<file path="src/rtl/issue_hazard_ctrl_pkg.sv">
// issue_hazard_ctrl_pkg: shared class encoding, latencies and scoreboard width (ISSUE_DUAL_EN selects dual issue)
package issue_hazard_ctrl_pkg;

    typedef enum logic [1:0] {
        CLS_ALU  = 2'd0,
        CLS_LOAD = 2'd1,
        CLS_MUL  = 2'd2,
        CLS_DIV  = 2'd3
    } cls_t;

    localparam int LAT_ALU = 1;
    localparam int LAT_MEM = 2;
    localparam int PEND_W  = 4;

    function automatic logic [PEND_W-1:0] lat_val(input cls_t c, input int div_lat);
        return c == CLS_ALU ? PEND_W'(LAT_ALU - 1) :
               c == CLS_DIV ? PEND_W'(div_lat - 1) : PEND_W'(LAT_MEM - 1);
    endfunction

endpackage

</file>
<file path="src/rtl/issue_hazard_ctrl_if.sv">
// issue_hazard_ctrl_if: rf-stage slot bundle, pipeline control and issue results
interface issue_hazard_ctrl_if;
    import issue_hazard_ctrl_pkg::*;

    logic       vld0, vld1;
    logic [4:0] rj0, rk0, rd0, rj1, rk1, rd1;
    logic       we0, we1;
    cls_t       cls0, cls1;
    logic       exe_stall, flush;
    logic       issue0, issue1, div_cancel, div_busy;

    modport master (
        output vld0, vld1, rj0, rk0, rd0, rj1, rk1, rd1, we0, we1, cls0, cls1, exe_stall, flush,
        input  issue0, issue1, div_cancel, div_busy
    );

    modport slave (
        input  vld0, vld1, rj0, rk0, rd0, rj1, rk1, rd1, we0, we1, cls0, cls1, exe_stall, flush,
        output issue0, issue1, div_cancel, div_busy
    );

endinterface

</file>
<file path="src/rtl/issue_hazard_ctrl_reg_pend_table.sv">
// reg_pend_table: per-register pending-latency counters; load port 1 exists only under ISSUE_DUAL_EN
module reg_pend_table
    import issue_hazard_ctrl_pkg::*;
(
    input  logic              clk,
    input  logic              rst,
    input  logic              clr,
    input  logic              dec_en,
    input  logic              ld0_en,
    input  logic [4:0]        ld0_rd,
    input  logic [PEND_W-1:0] ld0_val,
`ifdef ISSUE_DUAL_EN
    input  logic              ld1_en,
    input  logic [4:0]        ld1_rd,
    input  logic [PEND_W-1:0] ld1_val,
    input  logic [4:0]        rj1,
    input  logic [4:0]        rk1,
    input  logic [4:0]        rd1,
    output logic              bj1,
    output logic              bk1,
    output logic              bd1,
`endif
    input  logic [4:0]        rj0,
    input  logic [4:0]        rk0,
    input  logic [4:0]        rd0,
    output logic              bj0,
    output logic              bk0,
    output logic              bd0
);

    // Entry 0 is never loaded (loaders gate rd=0), so it stays zero and r0 reads as ready
    logic [PEND_W-1:0] pend [32];

    // Load wins over decrement; decrement freezes while the pipeline is stalled
    always_ff @(posedge clk) begin
        for (int i = 0; i < 32; i++) begin
            if (rst || clr)
                pend[i] <= '0;
`ifdef ISSUE_DUAL_EN
            else if (ld1_en && ld1_rd == 5'(i))
                pend[i] <= ld1_val;
`endif
            else if (ld0_en && ld0_rd == 5'(i))
                pend[i] <= ld0_val;
            else if (dec_en && pend[i] != '0)
                pend[i] <= pend[i] - 1'b1;
        end
    end

    // Busy bits for each slot's operands and destination
    always_comb begin
        bj0 = pend[rj0] != '0;
        bk0 = pend[rk0] != '0;
        bd0 = pend[rd0] != '0;
`ifdef ISSUE_DUAL_EN
        bj1 = pend[rj1] != '0;
        bk1 = pend[rk1] != '0;
        bd1 = pend[rd1] != '0;
`endif
    end

endmodule

</file>
<file path="src/rtl/issue_hazard_ctrl.sv">
// issue_hazard_ctrl: rf-stage issue gating, pending scoreboard and divider occupancy (ISSUE_DUAL_EN enables slot 1)
module issue_hazard_ctrl
    import issue_hazard_ctrl_pkg::*;
#(
    parameter int DIV_LAT = 8
) (
    input  logic                clk,
    input  logic                rst,
    issue_hazard_ctrl_if.slave  bus
);

    logic [PEND_W-1:0] div_cnt;
    logic              busy, iss0, div0, blk0, bj0, bk0, bd0, div_iss;

`ifdef ISSUE_DUAL_EN
    logic iss1, div1, blk1, pair, bj1, bk1, bd1;
`else
    logic unused_slot1;
    assign unused_slot1 = ^{bus.vld1, bus.rj1, bus.rk1, bus.rd1, bus.we1, bus.cls1};
`endif

    reg_pend_table u_pend (
        .clk     (clk),
        .rst     (rst),
        .clr     (bus.flush),
        .dec_en  (!bus.exe_stall),
        .ld0_en  (iss0 && bus.we0 && bus.rd0 != 5'd0),
        .ld0_rd  (bus.rd0),
        .ld0_val (lat_val(bus.cls0, DIV_LAT)),
`ifdef ISSUE_DUAL_EN
        .ld1_en  (iss1 && bus.we1 && bus.rd1 != 5'd0),
        .ld1_rd  (bus.rd1),
        .ld1_val (lat_val(bus.cls1, DIV_LAT)),
        .rj1     (bus.rj1),
        .rk1     (bus.rk1),
        .rd1     (bus.rd1),
        .bj1     (bj1),
        .bk1     (bk1),
        .bd1     (bd1),
`endif
        .rj0     (bus.rj0),
        .rk0     (bus.rk0),
        .rd0     (bus.rd0),
        .bj0     (bj0),
        .bk0     (bk0),
        .bd0     (bd0)
    );

    // Source, WAW and divider checks; slot 1 additionally needs slot 0 to go and no intra-pair conflict
    always_comb begin
        busy  = div_cnt != '0;
        div0  = bus.cls0 == CLS_DIV;
        blk0  = bj0 || bk0 || (bus.we0 && bd0) || (div0 && busy);
        iss0  = bus.vld0 && !bus.exe_stall && !bus.flush && !blk0;
`ifdef ISSUE_DUAL_EN
        div1  = bus.cls1 == CLS_DIV;
        blk1  = bj1 || bk1 || (bus.we1 && bd1) || (div1 && busy);
        pair  = (bus.we0 && bus.rd0 != 5'd0 &&
                 (bus.rd0 == bus.rj1 || bus.rd0 == bus.rk1 || bus.rd0 == bus.rd1)) || (div0 && div1);
        iss1  = iss0 && bus.vld1 && !blk1 && !pair;
        div_iss = (iss0 && div0) || (iss1 && div1);
        bus.issue1 = iss1;
`else
        div_iss = iss0 && div0;
        bus.issue1 = 1'b0;
`endif
        bus.issue0     = iss0;
        bus.div_busy   = busy;
        bus.div_cancel = bus.flush && busy;
    end

    // Divider occupancy counter follows the same hold/decrement rule as the scoreboard
    always_ff @(posedge clk) begin
        if (rst || bus.flush)
            div_cnt <= '0;
        else if (div_iss)
            div_cnt <= PEND_W'(DIV_LAT - 1);
        else if (!bus.exe_stall && div_cnt != '0)
            div_cnt <= div_cnt - 1'b1;
    end

endmodule

</file>
<file path="src/flat_wrapper.sv">
// flat-port wrapper written by rule: the top's interface ports become plain ports
module issue_hazard_ctrl_flat import issue_hazard_ctrl_pkg::*;
#(
    parameter int DIV_LAT = 8
)
  (clk, rst, bus_vld0, bus_vld1, bus_rj0, bus_rk0, bus_rd0, bus_rj1, bus_rk1, bus_rd1, bus_we0, bus_we1, bus_cls0, bus_cls1, bus_exe_stall, bus_flush, bus_issue0, bus_issue1, bus_div_cancel, bus_div_busy);
  issue_hazard_ctrl_if bus_i ();
  input  logic clk;
  input  logic rst;
  input wire logic [$bits(bus_i.vld0)-1:0] bus_vld0;
  input wire logic [$bits(bus_i.vld1)-1:0] bus_vld1;
  input wire logic [$bits(bus_i.rj0)-1:0] bus_rj0;
  input wire logic [$bits(bus_i.rk0)-1:0] bus_rk0;
  input wire logic [$bits(bus_i.rd0)-1:0] bus_rd0;
  input wire logic [$bits(bus_i.rj1)-1:0] bus_rj1;
  input wire logic [$bits(bus_i.rk1)-1:0] bus_rk1;
  input wire logic [$bits(bus_i.rd1)-1:0] bus_rd1;
  input wire logic [$bits(bus_i.we0)-1:0] bus_we0;
  input wire logic [$bits(bus_i.we1)-1:0] bus_we1;
  input wire logic [$bits(bus_i.cls0)-1:0] bus_cls0;
  input wire logic [$bits(bus_i.cls1)-1:0] bus_cls1;
  input wire logic [$bits(bus_i.exe_stall)-1:0] bus_exe_stall;
  input wire logic [$bits(bus_i.flush)-1:0] bus_flush;
  output wire logic [$bits(bus_i.issue0)-1:0] bus_issue0;
  output wire logic [$bits(bus_i.issue1)-1:0] bus_issue1;
  output wire logic [$bits(bus_i.div_cancel)-1:0] bus_div_cancel;
  output wire logic [$bits(bus_i.div_busy)-1:0] bus_div_busy;
  assign bus_i.vld0 = bus_vld0;
  assign bus_i.vld1 = bus_vld1;
  assign bus_i.rj0 = bus_rj0;
  assign bus_i.rk0 = bus_rk0;
  assign bus_i.rd0 = bus_rd0;
  assign bus_i.rj1 = bus_rj1;
  assign bus_i.rk1 = bus_rk1;
  assign bus_i.rd1 = bus_rd1;
  assign bus_i.we0 = bus_we0;
  assign bus_i.we1 = bus_we1;
  assign bus_i.cls0 = bus_cls0;
  assign bus_i.cls1 = bus_cls1;
  assign bus_i.exe_stall = bus_exe_stall;
  assign bus_i.flush = bus_flush;
  assign bus_issue0 = bus_i.issue0;
  assign bus_issue1 = bus_i.issue1;
  assign bus_div_cancel = bus_i.div_cancel;
  assign bus_div_busy = bus_i.div_busy;
  issue_hazard_ctrl #(.DIV_LAT(DIV_LAT)) u_core (.clk(clk), .rst(rst), .bus(bus_i));
endmodule
</file>
<file path="config.mk">
export PLATFORM = ihp-sg13g2
export DESIGN_NAME = issue_hazard_ctrl_flat
export DESIGN_NICKNAME = d
export VERILOG_FILES = /design/src/rtl/issue_hazard_ctrl_pkg.sv /design/src/rtl/issue_hazard_ctrl_if.sv /design/src/rtl/issue_hazard_ctrl_reg_pend_table.sv /design/src/rtl/issue_hazard_ctrl.sv /design/src/flat_wrapper.sv
export SDC_FILE = /design/constraint.sdc
export NUM_CORES = 1
export LEC_CHECK = 0
export ABC_AREA = 1
export CAP_MARGIN = 30
export CORE_UTILIZATION = 60
export CTS_CLUSTER_DIAMETER = 200
export DETAILED_ROUTE_END_ITERATION = 16
export DONT_BUFFER_PORTS = 1
export PLACE_DENSITY = 0.89
export SETUP_SLACK_MARGIN = 0.1
export SYNTH_ARGS = -nofsm -noshare
export SYNTH_HDL_FRONTEND = slang
export SYNTH_SLANG_ARGS = --single-unit
</file>
<file path="constraint.sdc">
create_clock -name clk -period 2.4 [get_ports clk]
set_clock_uncertainty 0.15 [all_clocks]
set_input_delay 0 -clock clk [delete_from_list [all_inputs] [get_ports clk]]
set_output_delay 0 -clock clk [all_outputs]
set_load 0.01 [all_outputs]
</file>
==> results of run 1 <==
==> power groups by stage <==
stage	clock, mW	sequential [mW]	combinational, mW
floorplan	0	3.01	0.167
global placement	0	3.01	0.210
detailed placement	0	3.01	0.213
CTS	2.83	2.98	0.238
global route	2.95	2.98	0.279
finish	2.81	2.98	0.256
==> state kept, by name, summed over array words and instances (netlist names) <==
name                flops
u_core.div_cnt          4
u_core.u_pend.pend    128
==> Yosys cell counts, drive strengths merged <==
| master | number |
|---|---|
| inv | 135 |
| nand2 | 395 |
| nor3 | 66 |
| nor2 | 281 |
| tiehi | 1 |
| nand3b | 2 |
| a21o | 1 |
| nand4 | 6 |
| o21ai | 19 |
| nand3 | 243 |
| tielo | 1 |
| nor2b | 6 |
| xor2 | 1 |
| nand2b | 29 |
| a22oi | 1 |
| a21oi | 108 |
| and3 | 1 |
| buf | 41 |
| xnor2 | 2 |
| dfrbpq | 132 |
==> cell type report <==
| type | count | area, µm² | area share [%] |
|---|---|---|---|
| multi-input cells | 1161 | 9640 | 47.2 |
| flip-flops and latches | 132 | 6470 | 31.7 |
| clock inverters | 4 | 21.8 | 0.107 |
| tie cells | 133 | 965 | 4.73 |
| inverters | 135 | 758 | 3.71 |
| repair buffers | 103 | 1070 | 5.24 |
| clock buffers | 49 | 1500 | 7.36 |
==> worst reg2reg max path, stage delays in order, from the launching register on <==
cell and delay, ns:
dfrbpq_1 0.20, nor2_1 0.18, nand2_1 0.15, nor2_1 0.15, a21oi_1 0.09, nand3_1 0.08, nand3_1 0.09, nand3_1 0.09
nor2b_2 0.15, nand4_1 0.12, buf_2 0.13, buf_1 0.13, buf_2 0.15, nor3_1 0.19, nor2_1 0.08, nand2_1 0.06
==> logic make-up after synthesis <==
group,Yosys count
xor gates and xnor gates,3
other,2
AOI/OAI and AO/OA,129
buffers and inverters,176
DFF,132
and+or+nand+nor,1029
==> final timing paths <==
check / startpoint / to / slack [ns] / depth (start not counted)
min reg2reg: u_core.div_cnt[3] / u_core.div_cnt[3] / 0.13 / 2
min: bus_we0 / u_core.div_cnt[1] / 0.06 / 6
max: u_core.u_pend.pend[25][0] / u_core.u_pend.pend[21][1] / 0.09 / 15
max reg2reg: u_core.u_pend.pend[25][0] / u_core.u_pend.pend[21][1] / 0.09 / 15
==> metal layers <==
metal / share of wire (%) / wire length (µm)
Metal2: 49 / 19600
Metal4: 11 / 4470
Metal3: 39 / 15800
Metal5: 0.53 / 213
==> repair_timing <==
item	in CTS	in global routing
setup endpoints to repair	18	107
endpoints found under the hold margin	128	0
setup buffers	6	19
resized for setup	0	24
pin swaps	3	11
hold buffers	19	0
==> stage by stage <==
step	cell area (µm²)	setup WS, ns	setup TNS (ns)	hold WS [ns]	utilization, %
finish	20400	0.0885	0	0.0626	72.7
CTS	20100	0.130	0	0.00837	71.4
global route	20400	-0.0377	-0.0595	0.0464	72.7
global placement	18200	0.181	0	-0.0563	64.7
detailed placement	18200	0.0837	0	-0.0552	64.7
floorplan	18200	0.688	0	-0.0700	-
==> cells in the final DEF, fill, tap and decap left out, types with 2 or more instances in the layout <==
| cell | n |
|---|---|
| nand2_1 | 378 |
| nand2b_1 | 29 |
| dfrbpq_1 | 132 |
| xnor2_1 | 2 |
| inv_2 | 3 |
| a21oi_1 | 107 |
| nor2_2 | 26 |
| buf_16 | 16 |
| nor3_1 | 49 |
| buf_4 | 18 |
| nand3b_1 | 2 |
| nand3_1 | 243 |
| dlygate4sd3_1 | 19 |
| buf_1 | 55 |
| nand4_1 | 6 |
| tiehi | 132 |
| nor2b_1 | 5 |
| o21ai_1 | 19 |
| nor3_2 | 17 |
| buf_2 | 11 |
| nor2_1 | 255 |
| buf_8 | 33 |
| inv_1 | 134 |
| nand2_2 | 17 |
==> flow_summary.json, run 1 <==
{
  "required_ns": 2.50,
  "wl_mm": 40.1,
  "initial_utilization_pct": 61.3,
  "gr-usage-metal3_pct": 18.1,
  "cts_buffers": 49,
  "num_rows": 44,
  "coreArea_um2": 28100,
  "nets": 1757,
  "ys_seq_elements": 132,
  "fillers": 1356,
  "ys_seq_area_share_pct": 37.5,
  "root_buffer": "buf_8",
  "violations": "fanout limit",
  "worstHoldPathType": "primary input to flop",
  "total_power_mw": 6.05,
  "post-place-cells": 1617,
  "cp_cell_sequence": "nor2_1 > nand2_1 > nor2_1 > a21oi_1 > nand3_1 > nand3_1 > nand3_1 > nor2b_2 > nand4_1 > buf_2 > buf_1 > buf_2 > nor3_1 > nor2_1 > nand2_1",
  "drv_cap": 0,
  "clock_latency_ns": 0.38,
  "io_buffer_count": 0,
  "status": "finished, violations left",
  "die_w_um": 204,
  "peakVddDrop_uv": 13900,
  "synth_mux_area_share_pct": 0,
  "grt_max_degree": 23,
  "dp_hpwl_mm": 29.3,
  "drtAntennaViolNets": 0,
  "worstSetupStartpointType": "flop",
  "overflow": 0,
  "gp_congestion": 0.533,
  "grtUsagemetal2_pct": 33.3,
  "synth_xor_area_share_pct": 0.253,
  "yosysWarnings": 1,
  "path_max_fanout": 8,
  "final_cell_count_no_fill": 1717,
  "p_per_area_nw_per_um2": 296,
  "synth_simple_gate_area_share_pct": 48.4,
  "grtUsageTotal_pct": 12.7,
  "leakage_nw": 595,
  "worstSetupEndpointType": "flop",
  "slowest_delay_ns": 0.20,
  "clock-sinks": 132,
  "tritoncts": "built",
  "setup_viol": 0,
  "pin_count": 46,
  "n_tap_cell": 0,
  "grt_busiest_layer": "Metal2",
  "hold_viol_final": 0,
  "insertedDiodeCount": 0,
  "slew_violations": 0,
  "drt_iter0_drc": 885,
  "grt_pass1_wl_mm": 62.0,
  "p_switching_mw": 1.02,
  "via_count": 10700,
  "die_area_um2": 41800,
  "critPathSlowestCell": "dfrbpq_1",
  "path_class": "flop to flop",
  "metal4_usage_pct": 1.04,
  "crit_arrival_ns": 2.41,
  "combPwrFrac_pct": 4.2,
  "antenna_found_initial": 0,
  "route.detailed.drc": 0,
  "grt_pass1_vias": 9699,
  "via_per_inst": 6.23,
  "cts_max_level": 5,
  "internal_power_mw": 5.03,
  "synth_comb_area_leader": "simple AND/OR/NAND/NOR gates",
  "ys_types": 31,
  "synth_area_leaders": "dfrbpq_1 (38%), nand2_1 (16%), nand3_1 (13%)",
  "drive_gt1_share_pct": 8.44,
  "clockBufferDepth": 3,
  "tightest_slew_ns": 0.299,
  "area_growth_pct": 18.5,
  "rsz0062_at_grt": "true",
  "drt-wirelength-per-cell_um": 23.4,
  "synth_compound_area_share_pct": 6.85,
  "synth_top_cell_by_area": "dfrbpq_1",
  "min_period_over_period_pct": 96.3,
  "syn_area_per_cell_um2": 11.7,
  "p_clk_share_pct": 46.5,
  "seqPwrFrac_pct": 49.3,
  "die_h_um": 204,
  "max_freq_ghz": 0.433,
  "path_delay_family": "simple AND/OR/NAND/NOR gates",
  "cp_num_buf_inv": 3,
  "slew_headroom_pct": 88.1,
  "drv_fanout": 1,
  "yosysTopAreaCellShare_pct": 37.5,
  "sw_frac_of_total_pct": 16.9,
  "first_pass_iters": 5,
  "syn_area_um2": 17200,
  "syn_inst": 1471,
  "finalCriticalPeriod_ns": 2.31,
  "cts.clk_slew.worst_paths_ns": 0.03
}
Note: power is estimated with default switching activity, not from simulation.
==> inputs of run 2 (changes only) <==
==> constraint.sdc (replaced) <==
create_clock -name clk -period 2.4 [get_ports clk]
set_clock_uncertainty 0.15 [all_clocks]
set_input_delay 0 -clock clk [delete_from_list [all_inputs] [get_ports clk]]
set_output_delay 0 -clock clk [all_outputs]
set_load 0.005 [all_outputs]
==> flow_summary.json, run 2 (synthesis results as in run 1) <==
{
  "status": "finished, violations left",
  "violations": "fanout limit",
  "nets": 1755,
  "first_pass_iters": 5,
  "dp_hpwl_mm": 28.7,
  "drive_gt1_share_pct": 8.92,
  "grtUsageTotal_pct": 12.4,
  "via_per_inst": 6.24,
  "drt-wirelength-per-cell_um": 23.3,
  "insertedDiodeCount": 0,
  "post-place-cells": 1616,
  "post-route-util_pct": 72.8,
  "via_count": 10700,
  "p_per_area_nw_per_um2": 296,
  "slew_headroom_pct": 88.1,
  "overflow": 0,
  "drv_fanout": 1,
  "crit_arrival_ns": 2.36,
  "route.detailed.drc": 0,
  "max_freq_ghz": 0.444,
  "n_tap_cell": 0,
  "die_h_um": 204,
  "finalCriticalPeriod_ns": 2.25,
  "path_max_fanout": 8,
  "drt_iter0_drc": 1045,
  "critPathSlowestCell": "dfrbpq_1",
  "slew_violations": 0,
  "largest-register": "u_core.u_pend.pend",
  "cts_max_level": 5,
  "fin_setup_tns_ns": 0,
  "drv_cap": 0,
  "die_area_um2": 41800,
  "num_rows": 44,
  "rsz0062_at_grt": "false",
  "leakage_nw": 599,
  "worstSetupEndpointType": "flop",
  "path_class": "flop to flop",
  "cp_cell_sequence": "nor2_2 > nand3_1 > buf_1 > nor2_1 > nor2_1 > a21oi_1 > nand2_1 > nand3_1 > nand3_1 > nor2b_2 > nand4_1 > buf_2 > buf_4 > buf_1 > nor3_1 > nor2_1 > nand2_1",
  "tightest_slew_ns": 0.299,
  "antenna_found_initial": 0,
  "min_period_over_period_pct": 93.8,
  "total_power_mw": 6.06,
  "coreArea_um2": 28100,
  "slowest_delay_ns": 0.20,
  "largest_register_ffs": 128,
  "clockBufferDepth": 3,
  "clock-sinks": 132,
  "mostFrequentLayoutCells": "nand2_1 (374), nor2_1 (257), nand3_1 (243)",
  "drtAntennaViolNets": 0,
  "required_ns": 2.51,
  "reg_top3": "u_core.u_pend.pend: 128 flops, u_core.div_cnt: 4 flops",
  "final_cell_count_no_fill": 1715,
  "wl_mm": 40.0,
  "io_buffer_count": 0,
  "clock_latency_ns": 0.39,
  "pin_count": 46,
  "gp_congestion": 0.536,
  "peakVddDrop_uv": 9870,
  "setup_viol": 0,
  "grt_pass1_wl_mm": 60.3,
  "grt_max_degree": 23,
  "grt_pass1_vias": 9516,
  "cts.clk_slew.worst_paths_ns": 0.02,
  "layout_commonest_cell": "nand2_1",
  "area_growth_pct": 18.8,
  "cts_buffers": 49,
  "worstHoldPathType": "primary input to flop",
  "worstSetupStartpointType": "flop",
  "tritoncts": "built",
  "hold_viol_final": 0,
  "die_w_um": 204,
  "initial_utilization_pct": 61.3,
  "root_buffer": "buf_8"
}
-- run 2: cell types whose count changed in the layout (fill, tap and decap cells not counted), sizes merged --
cell,previous run,this run
buf,133,128
dlygate4sd3,19,22
-- run 2: metrics by stage --
stage / cell area, µm² / worst slack (ns) / hold slack, ns
after global placement: 18200 / 0.193 / -0.0685
after CTS: 20000 / 0.101 / -0.0419
after detailed placement: 18200 / 0.183 / -0.0633
final: 20500 / 0.150 / 0.0397
after floorplan: 18200 / 0.688 / -0.0822
after global routing: 20500 / 0.0333 / 0.0112
-- run 2: path summary, 6_finish.rpt --
check	from	to	slack, ns	cells after the start
max	u_core.u_pend.pend[2][0]	u_core.u_pend.pend[30][1]	0.15	17
min	bus_rk0[0]	u_core.u_pend.pend[16][0]	0.04	7
max reg2reg	u_core.u_pend.pend[2][0]	u_core.u_pend.pend[30][1]	0.15	17
min reg2reg	u_core.u_pend.pend[16][3]	u_core.u_pend.pend[16][3]	0.15	2
-- run 2: layer usage --
layer | up-vias | share of wire (%) | global-route usage [%] | wire (µm)
Metal1 | 5215 | - | - | -
Metal2 | 4741 | 49 | 32.4 | 19500
Metal3 | 703 | 39 | 18.1 | 15800
Metal4 | 43 | 11 | 0.714 | 4420
Metal5 | - | 0.88 | 0 | 352
-- run 2: layout make-up --
cell class / count / area, µm²
Clock inverter: 4 / 21.8
Timing Repair Buffer: 101 / 1070
Fill cell: 1321 / 7630
Clock buffer: 49 / 1500
Tie cell: 133 / 965
Sequential cell: 132 / 6470
Inverter: 135 / 758
Multi-Input combinational cell: 1161 / 9680
-- run 2: critical path: cells and delay by family (launching register included) --
kind	cells	cell delay, ns
AO/OA/AOI/OAI	1	0.10
AND/OR/NAND/NOR	12	1.22
buffers and inverters	4	0.47
flip-flops	1	0.20
-- run 2: power breakdown --
| part | switching [mW] | total [mW] | internal, mW |
|---|---|---|---|
| clock network | 0.837 | 2.82 | 1.98 |
| logic | 0.187 | 0.258 | 0.0718 |
| registers | 0.000523 | 2.98 | 2.98 |
| total | 1.02 | 6.06 | 5.03 |
-- run 2: repair_timing --
item / CTS / global route
hold buffers: 18 / 5
endpoints found under the hold margin: 133 / 19
setup buffers: 0 / 21
setup endpoints to repair: 0 / 120
gates resized for setup: 0 / 39
==> inputs of run 3 (changes only) <==
==> constraint.sdc (replaced) <==
create_clock -name clk -period 2.7 [get_ports clk]
set_clock_uncertainty 0.15 [all_clocks]
set_input_delay 0 -clock clk [delete_from_list [all_inputs] [get_ports clk]]
set_output_delay 0 -clock clk [all_outputs]
set_load 0.005 [all_outputs]
==> flow_summary.json, run 3 (synthesis results as in run 1) <==
{
  "path_class": "primary input to flop",
  "cts.clk_slew.worst_paths_ns": 0.03,
  "drive_gt1_share_pct": 6.28,
  "grt_pass1_wl_mm": 61.4,
  "grt_pass1_vias": 9660,
  "seq_area_um2": 6470,
  "antenna_found_initial": 0,
  "coreArea_um2": 28100,
  "post_dp_cell_area_um2": 18100,
  "hold_viol_final": 0,
  "path_max_fanout": 8,
  "route.detailed.drc": 0,
  "die_area_um2": 41800,
  "drt_iter0_drc": 887,
  "cp_num_buf_inv": 5,
  "slowest_delay_ns": 0.52,
  "clock-sinks": 132,
  "via_count": 10400,
  "overflow": 0,
  "area_growth_pct": 16.2,
  "min_period_over_period_pct": 91.5,
  "mostFrequentLayoutCells": "nand2_1 (381), nor2_1 (262), nand3_1 (243)",
  "worstSetupEndpointType": "flop",
  "nets": 1729,
  "path_delay_family": "buffers and inverters",
  "dp_hpwl_mm": 28.8,
  "status": "finished, violations left",
  "cts_max_level": 5,
  "leakage_nw": 612,
  "reg_top3": "u_core.u_pend.pend: 128 flops, u_core.div_cnt: 4 flops",
  "p_clk_share_pct": 46.5,
  "io_buffer_count": 0,
  "worstSetupStartpointType": "primary input",
  "die_h_um": 204,
  "seqPwrFrac_pct": 49.4,
  "tightest_slew_ns": 0.439,
  "p_switching_uw": 902,
  "clock_latency_ns": 0.37,
  "drv_cap": 0,
  "largest_register_ffs": 128,
  "insertedDiodeCount": 0,
  "via_per_inst": 6.18,
  "design_area_um2": 20000,
  "fin_setup_tns_ns": 0,
  "pin_count": 46,
  "clockBufferDepth": 3,
  "total_power_mw": 5.37,
  "slew_headroom_pct": 82.5,
  "first_pass_iters": 5,
  "required_ns": 2.81,
  "combPwrFrac_pct": 4.2,
  "finalWorstSetupSlack_ns": 0.229,
  "grtUsageTotal_pct": 12.5,
  "worstHoldPathType": "primary input to flop",
  "initial_utilization_pct": 61.3,
  "root_buffer": "buf_8",
  "pre_cts_slack_ns": 0.292,
  "peakVddDrop_uv": 5570,
  "drt-wirelength-per-cell_um": 23.1,
  "setup_viol": 0,
  "cp_cell_sequence": "dlygate4sd3_1 > nand2_1 > dlygate4sd3_1 > inv_1 > a21oi_1 > nand3_1 > nor3_2 > buf_1 > nand3_1 > dlygate4sd3_1 > nand3_1 > nand2_1",
  "fillers": 1390,
  "drv_fanout": 1,
  "drtAntennaViolNets": 0,
  "largest-register": "u_core.u_pend.pend",
  "multi_input_area_um2": 9560,
  "gp_congestion": 0.556,
  "crit_arrival_ns": 2.58,
  "tritoncts": "built",
  "die_w_um": 204,
  "finalCriticalPeriod_ns": 2.47,
  "n_tap_cell": 0,
  "sw_frac_of_total_pct": 16.8,
  "layout_commonest_cell": "nand2_1",
  "critPathSlowestCell": "dlygate4sd3_1",
  "cts_buffers": 49,
  "max_freq_ghz": 0.405,
  "cts_resized": 0,
  "internal_power_mw": 4.47,
  "post-place-cells": 1611,
  "wl_mm": 39.0,
  "slew_violations": 0,
  "p_per_area_nw_per_um2": 268,
  "num_rows": 44,
  "rsz0062_at_grt": "false",
  "final_cell_count_no_fill": 1689,
  "grt_max_degree": 23,
  "violations": "fanout limit"
}
-- run 3: power by group through the flow --
stage / logic, mW / clock network [mW] / registers, mW
6_report: 0.223 / 2.50 / 2.65
3_5_place_dp: 0.187 / 0 / 2.67
2_1_floorplan: 0.149 / 0 / 2.67
5_1_grt: 0.243 / 2.61 / 2.65
4_1_cts: 0.209 / 2.50 / 2.65
3_3_place_gp: 0.184 / 0 / 2.67
-- run 3: through the flow --
stage / util, % / hold slack, ns
3_5_place_dp: 64.5 / -0.0606
2_1_floorplan: - / -0.0822
6_report: 71.3 / 0.0502
3_3_place_gp: 64.5 / -0.0671
5_1_grt: 71.3 / 0.0579
4_1_cts: 71.1 / 0.00427
-- run 3: metal layers --
metal | share of wire (%) | wire [µm] | GRT usage [%] | vias to the layer above
Metal1 | - | - | - | 5162
Metal2 | 48 | 18600 | 32.9 | 4594
Metal3 | 40 | 15800 | 18.0 | 674
Metal4 | 12 | 4590 | 0.895 | 16
Metal5 | 0.18 | 72 | 0 | -
-- run 3: worst paths after layout --
kind | cells after the start | to | slack (ns) | startpoint
worst max-delay path | 12 | u_core.u_pend.pend[19][0] | 0.23 | bus_cls0[1]
worst min-delay path | 7 | u_core.div_cnt[1] | 0.05 | bus_vld0
worst max register to register | 16 | u_core.u_pend.pend[19][0] | 0.24 | u_core.u_pend.pend[31][0]
worst min register to register | 2 | u_core.u_pend.pend[0][3] | 0.15 | u_core.u_pend.pend[0][3]
-- run 3: worst reg2reg max path, delay by kind of cell, from the launching register on --
| kind | cells | stage delay [ns] |
|---|---|---|
| buffers and inverters | 2 | 0.66 |
| DFF | 1 | 0.20 |
| and+or+nand+nor | 14 | 1.33 |
-- run 3: layout make-up --
type	instances	share of cell area, %
clock buffer	49	7.51
clock inverter	4	0.109
inverter	135	3.79
sequential	132	32.3
tie	133	4.82
timing repair buffer	75	3.76
multi-input combinational	1161	47.7
-- run 3: what timing repair did --
| item | CTS | global route |
|---|---|---|
| hold endpoints to repair | 130 | 0 |
| setup buffers | 0 | 2 |
| hold buffers | 20 | 0 |
| endpoints found under the setup margin | 0 | 30 |
